Note: the PDK is modified. The flow below ran on IHP SG13G2 with a modified .lib file, in which the cells' delays, pin capacitances and power were randomly rescaled. The results are therefore not those of the original IHP SG13G2. The other PDK files (.lef, .gds, wire RC) are unchanged.

**src/rtl/mem_access_pkg.sv**
```systemverilog
// Shared encodings for the load/store unit: access sizes and the FSM states.
package mem_access_pkg;

  typedef enum logic [1:0] {
    SZ_BYTE = 2'b00,
    SZ_HALF = 2'b01,
    SZ_WORD = 2'b10,
    SZ_ILL  = 2'b11
  } size_e;

  typedef enum logic [1:0] {
    IDLE  = 2'b00,
    READ  = 2'b01,
    WRITE = 2'b10,
    RESP  = 2'b11
  } state_e;

  localparam int NUM_LANES = 4;
  localparam int LANE_W    = 8;

endpackage

```
**src/rtl/mem_lane_align.sv**
```systemverilog
// Byte-lane steering: merges sub-word store data into a word and extracts/extends
// load data from a word, little-endian lane order.
module mem_lane_align
  import mem_access_pkg::*;
(
  input  logic [31:0] word,
  input  logic [31:0] wdata,
  input  size_e       size,
  input  logic [1:0]  offset,
  input  logic        is_unsigned,
  output logic [31:0] merged,
  output logic [31:0] extracted
);

  logic [NUM_LANES-1:0] be;
  logic [31:0]          sdata;
  logic [31:0]          shifted;

  // Replicate the store data across lanes so each enabled lane just picks it up.
  always_comb begin
    be    = '1;
    sdata = wdata;
    case (size)
      SZ_BYTE: begin
        be    = 4'b0001 << offset;
        sdata = {4{wdata[7:0]}};
      end
      SZ_HALF: begin
        be    = offset[1] ? 4'b1100 : 4'b0011;
        sdata = {2{wdata[15:0]}};
      end
      default: ;
    endcase
  end

  for (genvar i = 0; i < NUM_LANES; i++) begin : g_lane
    assign merged[LANE_W*i +: LANE_W] = be[i] ? sdata[LANE_W*i +: LANE_W]
                                              : word[LANE_W*i +: LANE_W];
  end

  assign shifted = word >> {offset, 3'b000};

  always_comb begin
    extracted = shifted;
    case (size)
      SZ_BYTE: extracted = {{24{~is_unsigned & shifted[7]}},  shifted[7:0]};
      SZ_HALF: extracted = {{16{~is_unsigned & shifted[15]}}, shifted[15:0]};
      default: ;
    endcase
  end

endmodule

```
**src/rtl/mem_access_unit.sv**
```systemverilog
// Single-outstanding load/store unit with read-modify-write for sub-word stores.
// Define MEM_ACCESS_RANGE_CHECK_EN to fault accesses at or beyond MEM_WORDS.
module mem_access_unit
  import mem_access_pkg::*;
#(
  parameter int MEM_WORDS = 64
) (
  input  logic        clk,
  input  logic        rst_n,
  input  logic        req_valid,
  output logic        req_ready,
  input  logic        req_we,
  input  logic [1:0]  req_size,
  input  logic        req_unsigned,
  input  logic [31:0] req_addr,
  input  logic [31:0] req_wdata,
  output logic        resp_valid,
  input  logic        resp_ready,
  output logic [31:0] resp_rdata,
  output logic        resp_err,
  output logic        mem_read,
  output logic        mem_write,
  output logic [31:0] mem_addr,
  output logic [31:0] mem_wdata,
  input  logic [31:0] mem_rdata
);

`ifdef MEM_ACCESS_RANGE_CHECK_EN
  localparam bit RANGE_CHECK = 1'b1;
`else
  localparam bit RANGE_CHECK = 1'b0;
`endif
  localparam logic [29:0] MEM_LIMIT = 30'(MEM_WORDS);

  state_e      state, state_nx;
  size_e       req_sz, size_q;
  logic        we_q, uns_q, err_q, fault;
  logic [31:0] addr_q, wdata_q, word_q, rdata_q;
  logic [31:0] align_word, merged, extracted;

  assign req_sz = size_e'(req_size);

  always_comb begin
    case (req_sz)
      SZ_HALF: fault = req_addr[0];
      SZ_WORD: fault = |req_addr[1:0];
      SZ_ILL:  fault = 1'b1;
      default: fault = 1'b0;
    endcase
    if (RANGE_CHECK && (req_addr[31:2] >= MEM_LIMIT)) fault = 1'b1;
  end

  always_ff @(posedge clk or negedge rst_n) begin
    if (!rst_n) state <= IDLE;
    else        state <= state_nx;
  end

  // Word stores skip the read; sub-word stores read first so other lanes survive.
  always_comb begin
    state_nx = state;
    case (state)
      IDLE:    if (req_valid)
                 state_nx = fault ? RESP : (req_we && req_sz == SZ_WORD) ? WRITE : READ;
      READ:    state_nx = we_q ? WRITE : RESP;
      WRITE:   state_nx = RESP;
      RESP:    if (resp_ready) state_nx = IDLE;
      default: state_nx = IDLE;
    endcase
  end

  always_ff @(posedge clk or negedge rst_n) begin
    if (!rst_n) begin
      we_q    <= 1'b0;
      size_q  <= SZ_BYTE;
      uns_q   <= 1'b0;
      addr_q  <= '0;
      wdata_q <= '0;
      word_q  <= '0;
      rdata_q <= '0;
      err_q   <= 1'b0;
    end else begin
      case (state)
        IDLE: if (req_valid) begin
          we_q    <= req_we;
          size_q  <= req_sz;
          uns_q   <= req_unsigned;
          addr_q  <= req_addr;
          wdata_q <= req_wdata;
          err_q   <= fault;
          rdata_q <= '0;
        end
        READ: begin
          word_q <= mem_rdata;
          if (!we_q) rdata_q <= extracted;
        end
        default: ;
      endcase
    end
  end

  // Extraction works on the live read word; merging on the captured one.
  assign align_word = (state == READ) ? mem_rdata : word_q;

  mem_lane_align u_align (
    .word        (align_word),
    .wdata       (wdata_q),
    .size        (size_q),
    .offset      (addr_q[1:0]),
    .is_unsigned (uns_q),
    .merged      (merged),
    .extracted   (extracted)
  );

  assign req_ready  = (state == IDLE);
  assign mem_read   = (state == READ);
  assign mem_write  = (state == WRITE);
  assign mem_addr   = (state == READ || state == WRITE) ? {addr_q[31:2], 2'b00} : '0;
  assign mem_wdata  = (state == WRITE) ? merged : '0;
  assign resp_valid = (state == RESP);
  assign resp_err   = (state == RESP) ? err_q : 1'b0;
  assign resp_rdata = (state == RESP) ? rdata_q : '0;

endmodule

```
**config.mk**
```make
export PLATFORM = ihp-sg13g2
export DESIGN_NAME = mem_access_unit
export DESIGN_NICKNAME = d
export VERILOG_FILES = /design/src/rtl/mem_access_pkg.sv /design/src/rtl/mem_lane_align.sv /design/src/rtl/mem_access_unit.sv
export SDC_FILE = /design/constraint.sdc
export NUM_CORES = 1
export LEC_CHECK = 0
export ABC_AREA = 1
export BUFFER_PORTS_ARGS = -buffer_cell sg13g2_buf_2
export CAP_MARGIN = 30
export CORE_ASPECT_RATIO = 1.25
export CORE_MARGIN = 18
export CORE_UTILIZATION = 40
export CTS_BUF_LIST = sg13g2_buf_16
export DETAILED_ROUTE_END_ITERATION = 10
export LIB_FILES = /design/modified/sg13g2_stdcell_typ_1p20V_25C.lib
export PLACE_DENSITY = 0.72
export SLEW_MARGIN = 20
export SYNTH_ARGS = -nofsm -noshare
export SYNTH_HDL_FRONTEND = slang
export SYNTH_SLANG_ARGS = --single-unit
```
**constraint.sdc**
```tcl
create_clock -name clk -period 2.2 [get_ports clk]
set_clock_uncertainty 0.1 [all_clocks]
set_input_delay 0.44 -clock clk [delete_from_list [all_inputs] [get_ports clk]]
set_output_delay 0.44 -clock clk [all_outputs]
set_load 0.02 [all_outputs]
```
**ihp-sg13g2_excerpts/config.mk**
```make
# Excerpt of ihp-sg13g2/config.mk
# The design's config.mk overrides what is set with ?=.
export DONT_USE_CELLS += \
sg13g2_lgcp_1 \
sg13g2_sighold \
sg13g2_slgcp_1 \
sg13g2_dfrbp_2
export IO_PLACER_V ?= Metal2
export IO_PLACER_H ?= Metal3
export CORE_MARGIN ?= 17.5
export PLACE_DENSITY ?= 0.65
export MIN_ROUTING_LAYER    ?= Metal2
export MAX_ROUTING_LAYER    ?= Metal5
```
**ihp-sg13g2_excerpts/tech.lef**
```lef
# Excerpt of ihp-sg13g2/lef/sg13g2_tech.lef
LAYER Metal2
  TYPE ROUTING ;
  DIRECTION VERTICAL ;
  PITCH 0.48 ;
  WIDTH 0.20 ;
END Metal2
LAYER Metal3
  TYPE ROUTING ;
  DIRECTION HORIZONTAL ;
  PITCH 0.42 ;
  WIDTH 0.20 ;
END Metal3
LAYER Metal4
  TYPE ROUTING ;
  DIRECTION VERTICAL ;
  PITCH 0.48 ;
  WIDTH 0.20 ;
END Metal4
LAYER Metal5
  TYPE ROUTING ;
  DIRECTION HORIZONTAL ;
  PITCH 0.42 ;
  WIDTH 0.20 ;
END Metal5
# Excerpt of ihp-sg13g2/lef/sg13g2_stdcell.lef
SITE CoreSite
  CLASS CORE ;
  SIZE 0.48 BY 3.78 ;
END CoreSite
```
**ihp-sg13g2_excerpts/setRC.tcl**
```tcl
# Excerpt of ihp-sg13g2/setRC.tcl
# Resistance in kohm and capacitance in pF, per um of wire. Final timing uses extracted values instead.
set_layer_rc -layer Metal2 -resistance 2.53519E-03 -capacitance 1.69121E-04
set_layer_rc -layer Metal3 -resistance 1.54329E-03 -capacitance 1.82832E-04
set_layer_rc -layer Metal4 -resistance 6.31424E-04 -capacitance 1.66454E-04
set_layer_rc -layer Metal5 -resistance 6.84051E-04 -capacitance 8.57431E-05
set_wire_rc -signal -resistance 2.07259E-03 -capacitance 1.73072E-04
set_wire_rc -clock -resistance 2.48603E-03 -capacitance 1.44812E-04
```
**ihp-sg13g2_excerpts/modified/cells.lib**
```liberty
/* modified .lib (not the original values) */
/* An excerpt, not the whole library; the values are the modified ones that the flow read. It holds,
   for a selection of cell families, the type with the most total area after synthesis (run 1). It
   also covers part of the worst setup path after layout (run 1). Some of that path's arcs have
   their delay table, with only the index points near the path's slews and loads. Further tables are
   examples, with their first few index points only. Everything else is left out. */
/* /design/modified/sg13g2_stdcell_typ_1p20V_25C.lib (modified) */
library (sg13g2_stdcell_typ_1p20V_25C) {
  delay_model : table_lookup;
  capacitive_load_unit (1,pf);
  leakage_power_unit : "1pW";
  time_unit : "1ns";
  voltage_unit : "1V";
  input_threshold_pct_fall : 50;
  input_threshold_pct_rise : 50;
  nom_voltage : 1.2;
  output_threshold_pct_fall : 50;
  output_threshold_pct_rise : 50;
  slew_lower_threshold_pct_fall : 20;
  slew_lower_threshold_pct_rise : 20;
  slew_upper_threshold_pct_fall : 80;
  slew_upper_threshold_pct_rise : 80;
  power_lut_template (POWER_7x7ds1) {
    variable_1 : input_transition_time;
    variable_2 : total_output_net_capacitance;
  }
  lu_table_template (TIMING_DELAY_7x7ds1) {
    variable_1 : input_net_transition;
    variable_2 : total_output_net_capacitance;
  }
  power_lut_template (passive_POWER_7x1ds1) {
    variable_1 : input_transition_time;
  }
  cell (sg13g2_a21oi_1) {
    area : 9.072;
    cell_leakage_power : 149.965;
    pin (Y) {
      direction : "output";
      function : "!((A1*A2)+B1)";
      timing () {
        related_pin : "A1";
        timing_sense : negative_unate;
        timing_type : combinational;
        cell_rise (TIMING_DELAY_7x7ds1) {
          index_1 ("0.0186, 0.0966, 0.174");
          index_2 ("0.001, 0.0234");
          values ( \
            "0.073649, 0.280564", \
            "0.114057, 0.331524", \
            "0.136176, 0.37437" \
          );
        }
      }
    }
    pin (A1) {
      direction : "input";
      capacitance : 0.00253169;
      rise_capacitance : 0.00250817;
      fall_capacitance : 0.00255521;
    }
    pin (A2) {
      direction : "input";
      capacitance : 0.00256157;
      rise_capacitance : 0.00260049;
      fall_capacitance : 0.00252265;
    }
    pin (B1) {
      direction : "input";
      capacitance : 0.00241776;
      rise_capacitance : 0.00247699;
      fall_capacitance : 0.00235854;
    }
  }
  cell (sg13g2_and2_1) {
    area : 9.072;
    cell_leakage_power : 191.278;
    pin (X) {
      direction : "output";
      function : "(A*B)";
      timing () {
        related_pin : "A";
        timing_sense : positive_unate;
        timing_type : combinational;
        cell_rise (TIMING_DELAY_7x7ds1) {
          index_1 ("0.0186, 0.0966, 0.174");
          index_2 ("0.001, 0.0234");
          values ( \
            "0.0735902, 0.149941", \
            "0.109321, 0.186752", \
            "0.132768, 0.211116" \
          );
        }
      }
    }
    pin (A) {
      direction : "input";
      capacitance : 0.00226288;
      rise_capacitance : 0.00226449;
      fall_capacitance : 0.00226126;
    }
    pin (B) {
      direction : "input";
      capacitance : 0.00225715;
      rise_capacitance : 0.00230465;
      fall_capacitance : 0.00220964;
    }
  }
  cell (sg13g2_buf_1) {
    area : 7.2576;
    cell_leakage_power : 170.991;
    pin (X) {
      direction : "output";
      function : "A";
    }
    pin (A) {
      direction : "input";
      capacitance : 0.00187861;
      rise_capacitance : 0.00190297;
      fall_capacitance : 0.00185426;
    }
  }
  cell (sg13g2_buf_8) {
    area : 23.5872;
    pin (X) {
      direction : "output";
      function : "A";
      timing () {
        related_pin : "A";
        timing_sense : positive_unate;
        timing_type : combinational;
        cell_rise (TIMING_DELAY_7x7ds1) {
          index_1 ("0.0186, 0.0966, 0.174, 0.3294");
          index_2 ("0.001, 0.1872");
          values ( \
            "0.0938623, 0.216234", \
            "0.15738, 0.281728", \
            "0.198704, 0.32635", \
            "0.258458, 0.393602" \
          );
        }
      }
    }
    pin (A) {
      direction : "input";
      capacitance : 0.0071096;
      rise_capacitance : 0.00722835;
      fall_capacitance : 0.00699086;
    }
  }
  cell (sg13g2_dfrbpq_1) {
    area : 48.9888;
    cell_leakage_power : 872.982;
    pin (Q) {
      direction : "output";
      function : "IQ";
    }
    pin (CLK) {
      direction : "input";
      capacitance : 0.00329592;
      rise_capacitance : 0.00353353;
      fall_capacitance : 0.00301871;
      internal_power () {
        rise_power (passive_POWER_7x1ds1) {
          index_1 ("0.0186, 0.0966");
          values ( \
            "0.0104945, 0.0101275" \
          );
        }
      }
    }
    pin (D) {
      direction : "input";
      capacitance : 0.00168935;
      rise_capacitance : 0.00167734;
      fall_capacitance : 0.00170137;
    }
    pin (RESET_B) {
      direction : "input";
      capacitance : 0.00605313;
      rise_capacitance : 0.00606494;
      fall_capacitance : 0.00604327;
    }
    ff (IQ,IQN) {
      clear : "RESET_B'";
      clocked_on : "CLK";
      next_state : "D";
    }
  }
  cell (sg13g2_dfrbpq_2) {
    area : 50.8032;
    pin (Q) {
      direction : "output";
      function : "IQ";
      timing () {
        related_pin : "CLK";
        timing_sense : non_unate;
        timing_type : rising_edge;
        cell_rise (TIMING_DELAY_7x7ds1) {
          index_1 ("0.0186, 0.0966, 0.174");
          index_2 ("0.001, 0.0468, 0.078");
          values ( \
            "0.162455, 0.232068, 0.27432", \
            "0.198877, 0.268481, 0.310702", \
            "0.223794, 0.293382, 0.335563" \
          );
        }
      }
    }
    pin (CLK) {
      direction : "input";
      capacitance : 0.00330708;
      rise_capacitance : 0.00354509;
      fall_capacitance : 0.00302939;
    }
    pin (D) {
      direction : "input";
      capacitance : 0.0016937;
      rise_capacitance : 0.00168186;
      fall_capacitance : 0.00170556;
    }
    pin (RESET_B) {
      direction : "input";
      capacitance : 0.00610556;
      rise_capacitance : 0.00611789;
      fall_capacitance : 0.00609529;
    }
    ff (IQ,IQN) {
      clear : "RESET_B'";
      clocked_on : "CLK";
      next_state : "D";
    }
  }
  cell (sg13g2_inv_1) {
    area : 5.4432;
    cell_leakage_power : 104.585;
    pin (Y) {
      direction : "output";
      function : "!(A)";
    }
    pin (A) {
      direction : "input";
      capacitance : 0.00346961;
      rise_capacitance : 0.00353223;
      fall_capacitance : 0.00340701;
    }
  }
  cell (sg13g2_inv_2) {
    area : 7.2576;
    pin (Y) {
      direction : "output";
      function : "!(A)";
      timing () {
        related_pin : "A";
        timing_sense : negative_unate;
        timing_type : combinational;
        cell_rise (TIMING_DELAY_7x7ds1) {
          index_1 ("0.0186, 0.0966");
          index_2 ("0.001, 0.0468");
          values ( \
            "0.0268227, 0.126453", \
            "0.0504952, 0.190074" \
          );
        }
      }
    }
    pin (A) {
      direction : "input";
      capacitance : 0.0068666;
      rise_capacitance : 0.00698944;
      fall_capacitance : 0.00674375;
    }
  }
  cell (sg13g2_mux2_1) {
    area : 18.144;
    cell_leakage_power : 305.46;
    pin (X) {
      direction : "output";
      function : "(!S*A0)+(S*A1)";
      timing () {
        related_pin : "A0";
        timing_sense : positive_unate;
        timing_type : combinational;
        cell_rise (TIMING_DELAY_7x7ds1) {
          index_1 ("0.0186, 0.0966");
          index_2 ("0.001, 0.0234, 0.039");
          values ( \
            "0.123642, 0.234164, 0.303634", \
            "0.179222, 0.290264, 0.359885" \
          );
        }
      }
    }
    pin (A0) {
      direction : "input";
      capacitance : 0.00316983;
      rise_capacitance : 0.00321823;
      fall_capacitance : 0.00312141;
    }
    pin (A1) {
      direction : "input";
      capacitance : 0.00328846;
      rise_capacitance : 0.00333667;
      fall_capacitance : 0.00324024;
    }
    pin (S) {
      direction : "input";
      capacitance : 0.00575735;
      rise_capacitance : 0.00581011;
      fall_capacitance : 0.00570459;
    }
  }
  cell (sg13g2_nand2_1) {
    area : 7.2576;
    cell_leakage_power : 180.365;
    pin (Y) {
      direction : "output";
      function : "!(A*B)";
      timing () {
        related_pin : "A";
        timing_sense : negative_unate;
        timing_type : combinational;
        cell_fall (TIMING_DELAY_7x7ds1) {
          index_1 ("0.0186, 0.0966");
          index_2 ("0.001, 0.0234");
          values ( \
            "0.0458269, 0.188696", \
            "0.0804554, 0.25171" \
          );
        }
      }
      internal_power () {
        related_pin : "B";
        rise_power (POWER_7x7ds1) {
          index_1 ("0.0186, 0.0966");
          index_2 ("0.001, 0.0234, 0.039");
          values ( \
            "0.00195651, 0.00210449, 0.00207974", \
            "0.0018035, 0.00196796, 0.00197317" \
          );
        }
      }
    }
    pin (A) {
      direction : "input";
      capacitance : 0.00236646;
      rise_capacitance : 0.00240066;
      fall_capacitance : 0.00233226;
    }
    pin (B) {
      direction : "input";
      capacitance : 0.00244206;
      rise_capacitance : 0.00253874;
      fall_capacitance : 0.00234536;
    }
  }
  cell (sg13g2_nor2_1) {
    area : 7.2576;
    cell_leakage_power : 182.432;
    pin (Y) {
      direction : "output";
      function : "!(A+B)";
    }
    pin (A) {
      direction : "input";
      capacitance : 0.00349678;
      rise_capacitance : 0.00346401;
      fall_capacitance : 0.00352956;
    }
    pin (B) {
      direction : "input";
      capacitance : 0.00335692;
      rise_capacitance : 0.00344169;
      fall_capacitance : 0.00327214;
    }
  }
  cell (sg13g2_nor2_2) {
    area : 10.8864;
    pin (Y) {
      direction : "output";
      function : "!(A+B)";
      timing () {
        related_pin : "B";
        timing_sense : negative_unate;
        timing_type : combinational;
        cell_rise (TIMING_DELAY_7x7ds1) {
          index_1 ("0.0186, 0.0966");
          index_2 ("0.039, 0.0648, 0.108");
          values ( \
            "0.168171, 0.254923, 0.399717", \
            "0.208713, 0.296073, 0.441278" \
          );
        }
      }
    }
    pin (A) {
      direction : "input";
      capacitance : 0.00667382;
      rise_capacitance : 0.00662124;
      fall_capacitance : 0.0067264;
    }
    pin (B) {
      direction : "input";
      capacitance : 0.00644497;
      rise_capacitance : 0.00661379;
      fall_capacitance : 0.00627614;
    }
  }
  cell (sg13g2_o21ai_1) {
    area : 9.072;
    cell_leakage_power : 216.554;
    pin (Y) {
      direction : "output";
      function : "!((A1+A2)*B1)";
      timing () {
        related_pin : "A1";
        timing_sense : negative_unate;
        timing_type : combinational;
        cell_rise (TIMING_DELAY_7x7ds1) {
          index_1 ("0.0186, 0.0966");
          index_2 ("0.001, 0.0234");
          values ( \
            "0.106946, 0.357803", \
            "0.152557, 0.409651" \
          );
        }
      }
      internal_power () {
        related_pin : "B1";
        rise_power (POWER_7x7ds1) {
          index_1 ("0.0186, 0.0966");
          index_2 ("0.001, 0.0234");
          values ( \
            "0.0017434, 0.00227209", \
            "0.00158552, 0.00202911" \
          );
        }
      }
    }
    pin (A1) {
      direction : "input";
      capacitance : 0.0028321;
      rise_capacitance : 0.00290991;
      fall_capacitance : 0.00275429;
    }
    pin (A2) {
      direction : "input";
      capacitance : 0.0028061;
      rise_capacitance : 0.00296313;
      fall_capacitance : 0.00264907;
    }
    pin (B1) {
      direction : "input";
      capacitance : 0.00269609;
      rise_capacitance : 0.00277168;
      fall_capacitance : 0.0026205;
    }
  }
  cell (sg13g2_tielo) {
    area : 7.2576;
    cell_leakage_power : 159.082;
    pin (L_LO) {
      direction : "output";
      function : "0";
    }
  }
}
```
The following results are with the modified .lib, not the original.
==> Word-level counts from Yosys, hierarchy flattened <==
Index checks and enable logic that the tools add are counted.
Widths: inputs -> output; s select.
{ "op_classes": {"n_eq_ne": 10, "shift": 2, "muxes": 23, "n_bitwise": 3, "n_reduce_logical": 9} }
{ "op_table": {"columns": ["cell", "count"], "rows": [
  ["$mux 32", 6],
  ["$pmux 32 s2", 3],
  ["$mux 8", 4],
  ["$shr 32x5->32", 1],
  ["$eq 2x2->1 const B", 4],
  ["$mux 2", 4],
  ["$pmux 2 s4", 1],
  ["$pmux 4 s2", 1],
  ["$eq 2x1->1 const B", 3],
  ["$logic_not 2->1", 2],
  ["$mux 4", 1],
  ["$ne 2x2->1 const B", 2],
  ["$reduce_and 2->1", 2],
  ["$shl 1x2->4 const A", 1],
  ["$pmux 1 s3", 1],
  ["$reduce_and 3->1", 1],
  ["$and 1x1->1", 2],
  ["$mux 1", 2],
  ["$ne 2x1->1 const B", 1],
  ["$reduce_bool 2->1", 1],
  ["$reduce_or 2->1", 1],
  ["$logic_and 1x1->1", 1],
  ["$logic_or 1x1->1", 1],
  ["$not 1->1", 1]
]} }
{ "totals": {"regBits": 135, "input_bits": 104, "out_inout_bits": 101, "wordCells": 56} }

==> Logic depth before layout (Yosys ltp) <==
Gate-level depths: netlist (run 1).
{ "logic_depth": {"word_depth": 7, "ltp_mapped": 15, "ltp_nobuf": 12} }

==> Hierarchy <==
From an unflattened synthesis (run 1), not the netlist that was laid out.
{ "unflattened": {"hier_cells": 881, "hier_area_um2": 13502.7} }
{ "modules_own_cells": {"columns": ["mod", "instances", "cells_per_inst", "area_per_inst_um2", "seq_area_each_um2"], "rows": [
  ["mem_access_unit", 1, 556, 10694.1, 6613.5],
  ["mem_lane_align", 1, 325, 2808.7, 0.0]
]} }

==> Worst setup path after synthesis (run 1) <==
Ideal clock, no wire load.
{ "synth_path": {"path_type": "reg2out", "from": "reg addr_q[0]", "to": "out mem_wdata[6]", "arrival_ps": 1540, "required_ps": 1660, "slack_ps": 120, "path_stages_with_launch": 9, "path_buffers": 3, "path_cell_list": "dfrbpq_1 -> buf_8 -> inv_1 -> nor2_1 -> o21ai_1 -> buf_2 -> buf_2 -> o21ai_1 -> a21oi_1"} }
{ "synth_via": {"elab_chain_cells": 4} }
{ "synth_rtl": {"columns": ["element", "line", "source"], "rows": [
  ["start: declaration", "mem_access_unit.sv:38", "logic [31:0] addr_q, wdata_q, word_q, rdata_q;"],
  ["start signal: assignment", "mem_access_unit.sv:87", "addr_q <= req_addr;"],
  ["$shl 1x2->4", "mem_lane_align.sv:25", "be = 4'b0001 << offset;"],
  ["$pmux 4 s2", "mem_lane_align.sv:23", "case (size)"],
  ["$mux 8", "mem_lane_align.sv:37", "assign merged[LANE_W*i +: LANE_W] = be[i] ? sdata[LANE_W*i +: LANE_W]"],
  ["$mux 32", "mem_access_unit.sv:118", "assign mem_wdata = (state == WRITE) ? merged : '0;"],
  ["end: declaration", "mem_access_unit.sv:24", "output logic [31:0] mem_wdata,"]
]} }
No other way between the ends.

==> Worst setup path after layout (run 1) <==
{ "layout_path": {"from": "reg state[0]", "to": "reg word_q[18]"} }
{ "layout_via": {"elab_chain_cells": 2} }
{ "layout_rtl": {"columns": ["element", "line", "source"], "rows": [
  ["start: declaration", "mem_access_unit.sv:35", "state_e state, state_nx;"],
  ["start signal: assignment", "mem_access_unit.sv:55", "else state <= state_nx;"],
  ["$eq 2x1->1", null, null],
  ["$mux 32", null, null],
  ["via align_word[18]", "mem_access_unit.sv:39", "logic [31:0] align_word, merged, extracted;"],
  ["end signal: assignment", "mem_access_unit.sv:93", "word_q <= mem_rdata;"],
  ["end: declaration", "mem_access_unit.sv:38", null]
]} }
The timed path passes the listed nets, and every way through them passes these cells.
A chain may end at the register's enable or synchronous reset.

==> Use of the excerpt's cells after synthesis (run 1) <==
{ "synth_cell_usage": {"columns": ["lib_cell", "count", "total_area_um2"], "rows": [
  ["dfrbpq_1", 135, 6613.5],
  ["nand2_1", 173, 1255.6],
  ["o21ai_1", 107, 970.7],
  ["nor2_1", 125, 907.2],
  ["a21oi_1", 55, 499.0],
  ["inv_1", 90, 489.9],
  ["mux2_1", 24, 435.5],
  ["and2_1", 35, 317.5],
  ["buf_1", 37, 268.5],
  ["buf_8", 9, 212.3],
  ["nor2_2", 9, 98.0],
  ["inv_2", 2, 14.5],
  ["tielo", 1, 7.3],
  ["types not in the excerpt (16)", 111, 1277.0],
  ["total", 913, 13366.4]
]} }

==> Cell delays on the worst setup path of the routed design (run 1) <==
With extracted wires. A load is pins plus wire; the timer also models wire resistance, so a delay can differ from the table's value at that load.
{ "layout_path_start": {"path_type": "reg2reg", "launch_clk_at_ns": 0.4984} }
{ "layout_arcs": {"columns": ["lib_cell", "pins", "edges", "wire_delay_in_ns", "input_slew_ns", "fanout", "load_cap_pF", "cell_delay_ns"], "rows": [
  ["dfrbpq_2", "CLK -> Q", "rise -> rise", 0.0000, 0.0349, 2, 0.0186, 0.1967],
  ["inv_4", "A -> Y", "rise -> fall", 0.0002, 0.0487, 2, 0.0095, 0.0427],
  ["nor2_2", "B -> Y", "fall -> rise", 0.0000, 0.0274, 8, 0.0432, 0.1859],
  ["buf_8", "A -> X", "rise -> rise", 0.0017, 0.2206, 5, 0.0255, 0.2336],
  ["buf_1", "A -> X", "rise -> rise", 0.0006, 0.0589, 1, 0.0112, 0.1626],
  ["buf_8", "A -> X", "rise -> rise", 0.0002, 0.0917, 2, 0.0076, 0.1578],
  ["nand2_1", "A -> Y", "rise -> fall", 0.0000, 0.0354, 1, 0.0076, 0.0971],
  ["nor2b_2", "B_N -> Y", "fall -> fall", 0.0001, 0.0846, 2, 0.0140, 0.1373],
  ["inv_2", "A -> Y", "fall -> rise", 0.0002, 0.0505, 2, 0.0191, 0.0822],
  ["buf_8", "A -> X", "rise -> rise", 0.0002, 0.0748, 1, 0.0076, 0.1440],
  ["buf_1", "A -> X", "rise -> rise", 0.0001, 0.0340, 1, 0.0078, 0.1282],
  ["buf_1", "A -> X", "rise -> rise", 0.0002, 0.0688, 1, 0.0031, 0.1297],
  ["buf_1", "A -> X", "rise -> rise", 0.0000, 0.0411, 1, 0.0040, 0.1145],
  ["buf_1", "A -> X", "rise -> rise", 0.0000, 0.0451, 1, 0.0057, 0.1257],
  ["buf_1", "A -> X", "rise -> rise", 0.0001, 0.0557, 1, 0.0076, 0.1425],
  ["buf_1", "A -> X", "rise -> rise", 0.0001, 0.0682, 1, 0.0035, 0.1312],
  ["buf_1", "A -> X", "rise -> rise", 0.0000, 0.0435, 1, 0.0036, 0.1140],
  ["buf_1", "A -> X", "rise -> rise", 0.0000, 0.0425, 1, 0.0033, 0.1118],
  ["buf_1", "A -> X", "rise -> rise", 0.0000, 0.0406, 1, 0.0068, 0.1281],
  ["buf_1", "A -> X", "rise -> rise", 0.0001, 0.0628, 1, 0.0082, 0.1508]
]} }
{ "layout_path_end": {"arrival_ns": 3.2191, "required_ns": 2.4745, "slack_ns": -0.7446} }

The following results are with the modified .lib, not the original.
==> impl_results.md, run 1 <==
* P&R area growth vs syn at 58.2%
* Via Count at 8208
* Worst reg-to-reg path cell count at 19
* Dpl hpwl at roughly 29000 um
* Cell Area, Synth at 13400 sq um
* Clock Tree Root: buf_16
* Max-fanout violation count at 1
* Top Ports at 205
* Wire length on Metal2 at around 21000 um
* GPL Wtd Cong at around 0.57
* VDD IR max at ~11 mV
* CTS clock-pin slew for the worst setup and hold paths at roughly 0.04 ns
* Final worst-path cycle share at 1.34
* Failing checks: max-fanout violations, negative setup slack
* F_max at approximately 340 MHz
* Netlist cell types at 29
* Synth Register Bits at between 100 and 150
* Clk sink count at approximately 140
* Area of the multi-input gates at roughly 6000 sq um
* TritonRoute pass-1 iters at 5
* HP Class: primary input to flip-flop
* Final Core Density at 0.647
* CTS Buffer Depth at 3
* DR vias/cell at between 5 and 6
* Max Cap Viol at 0
* Skew-Pair Late Insertion Delay at between 0.5 and 0.6 ns
* Max-slew violation count at 0
* DIE HEIGHT at around 240 um
* Setup violators final at roughly 130
* TritonCTS buffer count at between 40 and 50
* CP Class: flip-flop to flip-flop
* Crit Path Max Fanout at 8
* Slew HR at 0.817
* Per-cell routed wire length at ~30 um
* Pwr Density at 822 nW/um^2
* Top cells by area, synth: dfrbpq_1, nand2_1, o21ai_1
* Total grt overflow at 0
* Die Area at ~48000 sq um
* DR iter-0 viols at around 740
* Worst EP required at approximately 2.5 ns
* Core ar. at between 30000 and 40000 sq um
* RSZ-0062 raised after global routing: yes
* Initial antenna violation count at 0
* Combinational power share at 0.475
* Final hold vios at 0
* Fillers at about 1500
* Yosys top cell area share at 0.495
* Largest net degree at the start of global routing at 17
* Metal4 routed WL at between 3000 and 4000 um
* Count of input and output buffers at between 200 and 250
* P_sw at about 5.6 mW
* Initial core utilization at 0.409
* Post-synth top area cell: dfrbpq_1
* Actual slew at the worst max-slew pin at roughly 0.46 ns
* Internal power at 11.8 mW
* Sequential Power Share at 0.286
* Post-route ant nets at 0
* Minimum clock period after layout at approximately 3 ns
* Avg Inst Size Synth at approximately 15 sq um
* Critical Path Source Type: flip-flop
* Fraction of layout cells with a size suffix above 1 at 0.395
* Total Wirelength at around 41000 um
* # Taps at 0
* Hold path cells at 3
* P_leak at about 2300 nW
* Die W at 200 um
* Share of the yosys chip area belonging to registers at 0.495
* Syn Inst Count at 913
* Synth Warn # at 1
* Drt drc at 0
* NumNets Final at ~1500
* Worst setup EP type: flip-flop
* GR Util All Layers at 0.102
* Number of global-route vias before repair at roughly 7600
* Final instance area at ~21000 sq um
* CTS tree: built
* FP Rows at 53
* Critical Path AT at roughly 3.2 ns
* Antenna diode count at 0
* Global-route wire length before repair at about 55000 um
* Status: finished with violations
* Dpl cell area at 15900 sq um
* Switching part of the total at 0.322
* Final worst setup slack at -0.745 ns
* WL Metal3 at 16500 um
* Clock power share at 0.239
* Sequential standard cell area at 6620 sq um
* H-tree lvl count at 5
[registers in the layout (all words and copies together), names as in the netlist, 2 cells and up]
signal   count
addr_q      32
rdata_q     32
wdata_q     32
word_q      32
size_q       2
state        2
[cells in the mapped netlist, drive strengths merged]
| library cell | count |
|---|---|
| a21o | 1 |
| nand2 | 204 |
| mux2 | 24 |
| nor2b | 19 |
| nor3 | 10 |
| a221oi | 9 |
| buf | 59 |
| dfrbpq | 135 |
| nor2 | 134 |
| tielo | 1 |
| inv | 94 |
| a22oi | 8 |
| o21ai | 107 |
| nand2b | 1 |
| nand3 | 12 |
| and2 | 35 |
| and3 | 5 |
| a21oi | 55 |
[cell usage in the layout, fill, tap and decap left out, drive strengths merged]
cell type  count
a21o           1
a21oi         55
a221oi         9
a22oi          8
and2          35
and3           5
buf          518
dfrbpq       135
inv          101
mux2          24
nand2        204
nand2b         1
nand3         12
nor2         134
nor2b         19
nor3          10
o21ai        107
tielo          2
[power by group through the flow]
stage	registers, mW	logic [mW]	clock network (mW)
5_1_grt	5.04	8.78	4.27
3_5_place_dp	4.99	5.33	0
2_1_floorplan	4.84	3.59	0
3_3_place_gp	4.96	5.27	0
4_1_cts	4.96	6.29	4.15
6_report	4.97	8.25	4.15
[critical path, cell delays in order, from the launching register on]
cell	delay (ns)
dfrbpq_2	0.20
inv_4	0.04
nor2_2	0.19
buf_8	0.23
buf_1	0.16
buf_8	0.16
nand2_1	0.10
nor2b_2	0.14
inv_2	0.08
buf_8	0.14
buf_1	0.13
buf_1	0.13
buf_1	0.11
buf_1	0.13
buf_1	0.14
buf_1	0.13
buf_1	0.11
buf_1	0.11
buf_1	0.13
buf_1	0.15
[cell families (layout without fill, tap and decap cells)]
kind of cell,count (synthesis),in the layout,synth area share
buf+inv,153,619,0.0905
flops,135,135,0.495
other cells,1,2,0.000543
compound gates,180,180,0.127
mux,24,24,0.0326
simple gates,420,420,0.254
[area by class of cell]
| class | count | area share |
|---|---|---|
| inverter | 94 | 0.0260 |
| sequential | 135 | 0.313 |
| clock inverter | 7 | 0.00180 |
| multi-input combinational | 624 | 0.290 |
| tie | 2 | 0.000687 |
| timing repair buffer | 469 | 0.263 |
| clock buffer | 49 | 0.105 |
[path summary, 6_finish.rpt]
check / startpoint / end / slack, ns
hold / removal: req_wdata[15] / wdata_q[15] / 0.1
max in group asynchronous: rst_n / word_q[8] / 0.88
hold reg to reg: rdata_q[6] / rdata_q[6] / 0.24
setup / recovery: state[0] / word_q[18] / -0.74
min in group asynchronous: rst_n / wdata_q[15] / 0.44
setup reg to reg: state[0] / word_q[18] / -0.74
[routing by layer]
metal / share of wire / track usage / up-vias
Metal4: 0.096 / 0.00924 / 8
Metal5: 0.0018 / 0 / -
Metal3: 0.40 / 0.153 / 542
Metal1: - / - / 3942
Metal2: 0.50 / 0.259 / 3716
[per-stage QoR]
stage / total power [mW] / setup TNS [ns] / std cells / hold slack (ns) / setup slack (ns)
after floorplan: 8.43 / 0 / 914 / 0.203 / 0.120
after global placement: 10.2 / -1.35 / 1237 / 0.220 / -0.0996
after detailed placement: 10.3 / -2.57 / 1237 / 0.235 / -0.114
after CTS: 15.4 / -37.35 / 1345 / 0.0637 / -0.609
after global routing: 18.1 / -56.05 / 1380 / 0.0589 / -0.888
final: 17.4 / -40.87 / 1380 / 0.0984 / -0.745
[timing repair]
item,in CTS,in global routing
pin swaps,32,47
setup buffers,53,69
hold buffers,0,0
gates resized for setup,120,221
setup endpoints to repair,107,153
(Power assumes the default switching activity.)
==> inputs of run 2 (changes only) <==
--- a/config.mk
+++ b/config.mk
@@ -6,6 +6,7 @@
 export NUM_CORES = 1
 export LEC_CHECK = 0
 export ABC_AREA = 1
+export ABC_CLOCK_PERIOD_IN_PS = 3350
 export BUFFER_PORTS_ARGS = -buffer_cell sg13g2_buf_2
 export CAP_MARGIN = 30
 export CORE_ASPECT_RATIO = 1.25
@@ -13,6 +14,7 @@
 export CORE_UTILIZATION = 40
 export CTS_BUF_LIST = sg13g2_buf_16
 export DETAILED_ROUTE_END_ITERATION = 10
+export GPL_ROUTABILITY_DRIVEN = 0
 export LIB_FILES = /design/modified/sg13g2_stdcell_typ_1p20V_25C.lib
 export PLACE_DENSITY = 0.72
 export SLEW_MARGIN = 20
==> constraint.sdc (replaced) <==
create_clock -name clk -period 3.35 [get_ports clk]
set_clock_uncertainty 0.1 [all_clocks]
set_input_delay 0.67 -clock clk [delete_from_list [all_inputs] [get_ports clk]]
set_output_delay 0.67 -clock clk [all_outputs]
set_load 0.02 [all_outputs]
The following results are with the modified .lib, not the original.
==> impl_results.md, run 2 (synthesis results as in run 1) <==
* Status: finished with violations
* Failing checks: max-fanout violations
* Top Ports at just over 200
* Core ar. at 32700 sq um
* Dpl hpwl at around 27000 um
* Skew-Pair Late Insertion Delay at about 0.50 ns
* Critical Path Source Type: flip-flop
* NumNets Final at 1328
* Crit Path Max Fanout at 8
* Worst min-delay path startpoint: rdata_q[0]
* Final Core Density at 0.541
* Hold path cells at 2
* Number of global-route vias before repair at 7060
* Hold Crit Endpoint: rdata_q[0]
* Worst EP required at ~2.6 ns
* Final worst-path cycle share at 0.963
* # Taps at 0
* Critical Path AT at ~2.5 ns
* Worst reg-to-reg path cell count at 13
* Die Area at around 48000 sq um
* Largest net degree at the start of global routing at 17
* Initial core utilization at 0.409
* CTS clock-pin slew for the worst setup and hold paths at approximately 0.04 ns
* Slew HR at 0.801
* Count of input and output buffers at around 200
* Per-cell routed wire length at about 27 um
* WL Metal3 at between 10000 and 15000 um
* VDD IR max at about 11 mV
* Most frequent cells in the layout: buf_2, nand2_1, dfrbpq_1, nor2_1, buf_1
* Global-route wire length before repair at 50100 um
* Antenna diode count at 0
* HP Class: flip-flop to flip-flop
* Actual slew at the worst max-slew pin at between 0.5 and 0.6 ns
* RR Endpoint: rdata_q[9]
* CTS tree: built
* Final hold vios at 0
* Fillers at 1815
* Wire length on Metal2 at 16900 um
* Total grt overflow at 0
* Via Count at about 7000
* Worst reg2reg setup slack at just over 0.9 ns
* DR vias/cell at ~5.7
* Clock Tree Root: buf_16
* P&R area growth vs syn at 32.3%
* Worst setup EP type: output pin
* F_max at roughly 310 MHz
* Max-slew violation count at 0
* Die W at ~200 um
* Total Wirelength at 33700 um
* CP Class: flip-flop to output pin
* FP Rows at between 50 and 60
* TritonRoute pass-1 iters at 5
* Metal4 routed WL at roughly 1900 um
* DR iter-0 viols at between 300 and 400
* Most common cell after layout, fill and taps aside: buf_2
* DIE HEIGHT at ~240 um
* Drt drc at 0
* TritonCTS buffer count at 49
* Fraction of layout cells with a size suffix above 1 at 0.255
* Max-fanout violation count at 1
* RSZ-0062 raised after global routing: yes
* Crit Reg-Reg Startpoint: state[0]
* Dpl cell area at 15300 sq um
* Setup violators final at 0
* Max Cap Viol at 0
* H-tree lvl count at 5
* CTS Buffer Depth at 3
* Pwr Density at about 530 nW/um^2
* Final instance area at between 15000 and 20000 sq um
* Post-route ant nets at 0
* Minimum clock period after layout at about 3.2 ns
* GR Util All Layers at 0.0933
* P_leak at 2670 nW
* Hold Slack at about 0.24 ns
* Initial antenna violation count at 0
* Clk sink count at between 100 and 150
## run 2: layout make-up
class                           count  area [sq um]  share of cell area
Timing Repair Buffer              318          2720               0.154
Clock inverter                      7          38.1             0.00215
Inverter                           94           533              0.0302
Tie cell                            2          14.5            0.000821
Sequential cell                   135          6610               0.374
Multi-Input combinational cell    624          5540               0.313
Clock buffer                       49          2220               0.126
## run 2: worst max-delay path by stage
| stage | from | endpoint | slack [ns] | cells past startpoint |
|---|---|---|---|---|
| 6_report | state[0] | mem_wdata[24] | 0.12 | 8 |
| 5_1_grt | state[0] | mem_wdata[24] | -0.06 | 8 |
| 4_1_cts | state[0] | mem_wdata[20] | 0.07 | 9 |
| 3_5_place_dp | state[0] | mem_wdata[24] | 0.50 | 8 |
| 3_3_place_gp | state[0] | mem_wdata[24] | 0.53 | 8 |
| 2_1_floorplan | addr_q[0] | mem_wdata[6] | 1.04 | 8 |
## run 2: through the flow
| step | TNS, ns | setup WS [ns] | total power [mW] | std cells |
|---|---|---|---|---|
| 4_1_cts | 0 | 0.0698 | 9.32 | 1219 |
| 3_3_place_gp | 0 | 0.527 | 6.55 | 1163 |
| 6_report | 0 | 0.123 | 9.37 | 1229 |
| 2_1_floorplan | 0 | 1.04 | 5.54 | 914 |
| 5_1_grt | -0.159 | -0.0618 | 9.87 | 1229 |
| 3_5_place_dp | 0 | 0.505 | 6.58 | 1163 |
## run 2: repair_timing
| item | 4_1_cts | 5_1_grt |
|---|---|---|
| setup endpoints to repair | 2 | 28 |
| hold buffers | 0 | 0 |
| setup buffers | 0 | 10 |
| pin swaps | 0 | 2 |
| resized for setup | 3 | 11 |
## run 2: metal layers
layer / GRT usage / share of wire
Metal5: 0 / 0
Metal4: 0.00725 / 0.055
Metal3: 0.148 / 0.44
Metal2: 0.226 / 0.50
## run 2: worst max-delay path, cell delays in order, from the launching register on
cell      delay [ns]
dfrbpq_1        0.25
inv_4           0.08
nor2_2          0.21
buf_4           0.33
nand2_1         0.18
nand2_1         0.21
o21ai_1         0.17
a21oi_1         0.24
buf_2           0.28
## run 2: where the power goes
| part | internal [mW] | switching, mW |
|---|---|---|
| combinational | 1.33 | 2.08 |
| clock | 2.04 | 0.672 |
| sequential | 3.03 | 0.216 |
| total | 6.40 | 2.97 |
==> inputs of run 3 (changes only) <==
--- a/config.mk
+++ b/config.mk
@@ -5,7 +5,7 @@
 export SDC_FILE = /design/constraint.sdc
 export NUM_CORES = 1
 export LEC_CHECK = 0
-export ABC_AREA = 1
+export ABC_AREA = 0
 export ABC_CLOCK_PERIOD_IN_PS = 3350
 export BUFFER_PORTS_ARGS = -buffer_cell sg13g2_buf_2
 export CAP_MARGIN = 30
@@ -16,7 +16,7 @@
 export DETAILED_ROUTE_END_ITERATION = 10
 export GPL_ROUTABILITY_DRIVEN = 0
 export LIB_FILES = /design/modified/sg13g2_stdcell_typ_1p20V_25C.lib
-export PLACE_DENSITY = 0.72
+export PLACE_DENSITY = 0.73
 export SLEW_MARGIN = 20
 export SYNTH_ARGS = -nofsm -noshare
 export SYNTH_HDL_FRONTEND = slang
The following results are with the modified .lib, not the original.
==> impl_results.md, run 3 <==
* Status: finished with violations
* Failing checks: max-fanout violations
* Synth Register Bits at around 140
* Top Ports at 205
* DIE HEIGHT at 235 um
* Max Cap Viol at 0
* Clock power share at 0.297
* Final hold vios at 0
* Worst setup EP type: output pin
* Die W at between 150 and 200 um
* TritonRoute pass-1 iters at 5
* Synth top cells by count: dfrbpq_1, mux2_1, and2_1
* HP Class: flip-flop to flip-flop
* CTS clock-pin slew for the worst setup and hold paths at roughly 0.04 ns
* Worst reg2reg setup slack at 0.68 ns
* Critical Path AT at 2.41 ns
* Setup violators final at 0
* H-tree lvl count at 5
* Worst reg-to-reg path cell count at 7
* Antenna diode count at 0
* Number of global-route vias before repair at around 6000
* CP Class: flip-flop to output pin
* RSZ-0062 raised after global routing: no
* TritonCTS buffer count at 49
* Max-fanout violation count at 1
* Top cells by area, synth: dfrbpq_1, mux2_1, and2_1
* DR vias/cell at about 6.0
* Cell Area, Synth at between 10000 and 15000 sq um
* Netlist cell types at 31
* Minimum clock period after layout at 3.18 ns
* Crit path cell chain: nand2b_2, buf_2, mux2_1, mux2_1, nand2_1, a21oi_1, buf_2
* Sequential Power Share at 0.369
* Most frequent cells in the layout: buf_2, dfrbpq_1, mux2_1, buf_1, and2_1
* FP Rows at 52
* Combinational power share at 0.334
* Largest net degree at the start of global routing at 17
* Critical path depth at 7
* Final instance area at roughly 17000 sq um
* Fraction of layout cells with a size suffix above 1 at 0.285
* Count of input and output buffers at 202
* Hold-fix buffers at CTS at 0
* Initial antenna violation count at 0
* CTS tree: built
* Final worst-path cycle share at 0.950
* Count leader, synth: dfrbpq_1
* Actual slew at the worst max-slew pin at around 0.53 ns
* Max-slew violation count at 0
* Via Count at ~5700
* Yosys top cell area share at 0.521
* Dpl hpwl at ~25000 um
* NumNets Final at 1047
* Final Core Density at 0.537
* Worst Path Buf+Inv at 2
* Critical Path Source Type: flip-flop
* Crit Reg-Reg Startpoint: state[1]
* Slowest cell on crit path: buf_2
* RR Endpoint: rdata_q[21]
* Switching part of the total at 0.272
* Hold Crit Endpoint: err_q
* Pwr Density at around 540 nW/um^2
* Synth Warn # at 1
* # Taps at 0
* Internal power at 6.63 mW
* Global-route wire length before repair at 44600 um
* Post-route ant nets at 0
* Drt drc at 0
* Skew-Pair Late Insertion Delay at 0.50 ns
* Clock Tree Root: buf_16
* Share of the yosys chip area belonging to registers at 0.521
* Max stage delay on crit path at around 0.35 ns
* Dpl cell area at 14500 sq um
* Die Area at around 46000 sq um
* Per-cell routed wire length at 32.3 um
* Post-synth top area cell: dfrbpq_1
* Slew HR at 0.788
* CTS Buffer Depth at 3
* Syn Inst Count at 667
* P_leak at between 2000 and 3000 nW
* VDD IR max at between 6 and 7 mV
* Avg Inst Size Synth at 19.0 sq um
* Initial core utilization at 0.407
* Most common cell after layout, fill and taps aside: buf_2
* Hold path cells at 1
* Setup TNS at 0 ns
* Core ar. at around 31000 sq um
* Worst min-delay path startpoint: err_q
* P&R area growth vs syn at 32.1%
* P_sw at between 2 and 2.5 mW
* Worst EP required at around 2.6 ns
* Total grt overflow at 0
* Cell family with most CP delay: buffers and inverters
* F_max at around 310 MHz
* Total Wirelength at 30600 um
* DR iter-0 viols at 337
* Crit Path Max Fanout at 8
* GR Util All Layers at 0.0879
* Leading register cell type out of synthesis: dfrbpq_1
* Clk sink count at approximately 140
run 3: changes by cell type in the layout (fill, tap and decap cells not counted), sizes merged, moves of 24 or more:
cell | before | now
nand2b | 1 | 30
nand2 | 204 | 52
and2 | 35 | 71
mux2 | 24 | 132
inv | 101 | 13
a22oi | 8 | 32
nor2 | 134 | 46
o21ai | 107 | 8
buf | 367 | 335
run 3: layout make-up:
| cell class | instances | area (sq um) |
|---|---|---|
| fill | 1706 | 14500 |
| sequential | 135 | 6610 |
| multi-input combinational | 463 | 5390 |
| timing repair buffer | 286 | 2460 |
| clock buffer | 49 | 2220 |
| clock inverter | 7 | 38.1 |
| inverter | 6 | 32.7 |
| tie | 2 | 14.5 |
run 3: worst max path at each step:
stage | slack [ns] | to | start
2_1_floorplan | 0.90 | mem_wdata[21] | state[1]
3_3_place_gp | 0.65 | mem_wdata[17] | state[1]
3_5_place_dp | 0.61 | mem_wdata[19] | state[1]
4_1_cts | 0.02 | mem_wdata[18] | state[1]
5_1_grt | 0.009 | mem_wdata[21] | state[1]
6_report | 0.17 | mem_wdata[21] | state[1]
run 3: cells by family (layout without fill, tap and decap cells):
| family | Yosys count | count (layout) | share of synthesized area |
|---|---|---|---|
| muxes | 133 | 133 | 0.192 |
| AOI/OAI and AO/OA | 90 | 90 | 0.0704 |
| other | 1 | 2 | 0.000572 |
| and+or+nand+nor | 240 | 240 | 0.161 |
| DFF | 135 | 135 | 0.521 |
| buffers and inverters | 68 | 348 | 0.0554 |
run 3: worst reg2reg max path: stages, from the launching register on:
cell and delay (ns):
dfrbpq_1 0.21, nand2b_2 0.31, buf_2 0.34, mux2_2 0.32, a22oi_1 0.16, o21ai_1 0.54, buf_1 0.40, nand2b_1 0.17
run 3: per-stage QoR:
stage / power, mW / setup slack [ns] / cells / hold WS [ns]
6_report: 9.11 / 0.169 / 948 / 0.265
5_1_grt: 9.52 / 0.00850 / 948 / 0.278
4_1_cts: 9.13 / 0.0168 / 948 / 0.269
3_5_place_dp: 6.41 / 0.612 / 892 / 0.260
3_3_place_gp: 6.37 / 0.649 / 892 / 0.254
2_1_floorplan: 5.53 / 0.898 / 668 / 0.241
run 3: repair_timing:
item | CTS | global route
setup buffers | 0 | 0
resized for setup | 0 | 8
setup endpoints to repair | 0 | 35
run 3: metal layers:
metal,GRT usage,vias up,part of all wire,wire (um)
Metal3,0.135,162,0.43,13200
Metal1,-,2935,-,-
Metal4,0.00283,5,0.040,1230
Metal2,0.226,2584,0.53,16100
Metal5,0,-,0.0012,38
run 3: power groups by stage:
stage / clock network (mW) / registers, mW / logic (mW)
floorplan: 0 / 3.21 / 2.32
global placement: 0 / 3.38 / 2.99
detailed placement: 0 / 3.39 / 3.02
CTS: 2.72 / 3.37 / 3.04
global route: 2.79 / 3.43 / 3.29
finish: 2.70 / 3.36 / 3.04
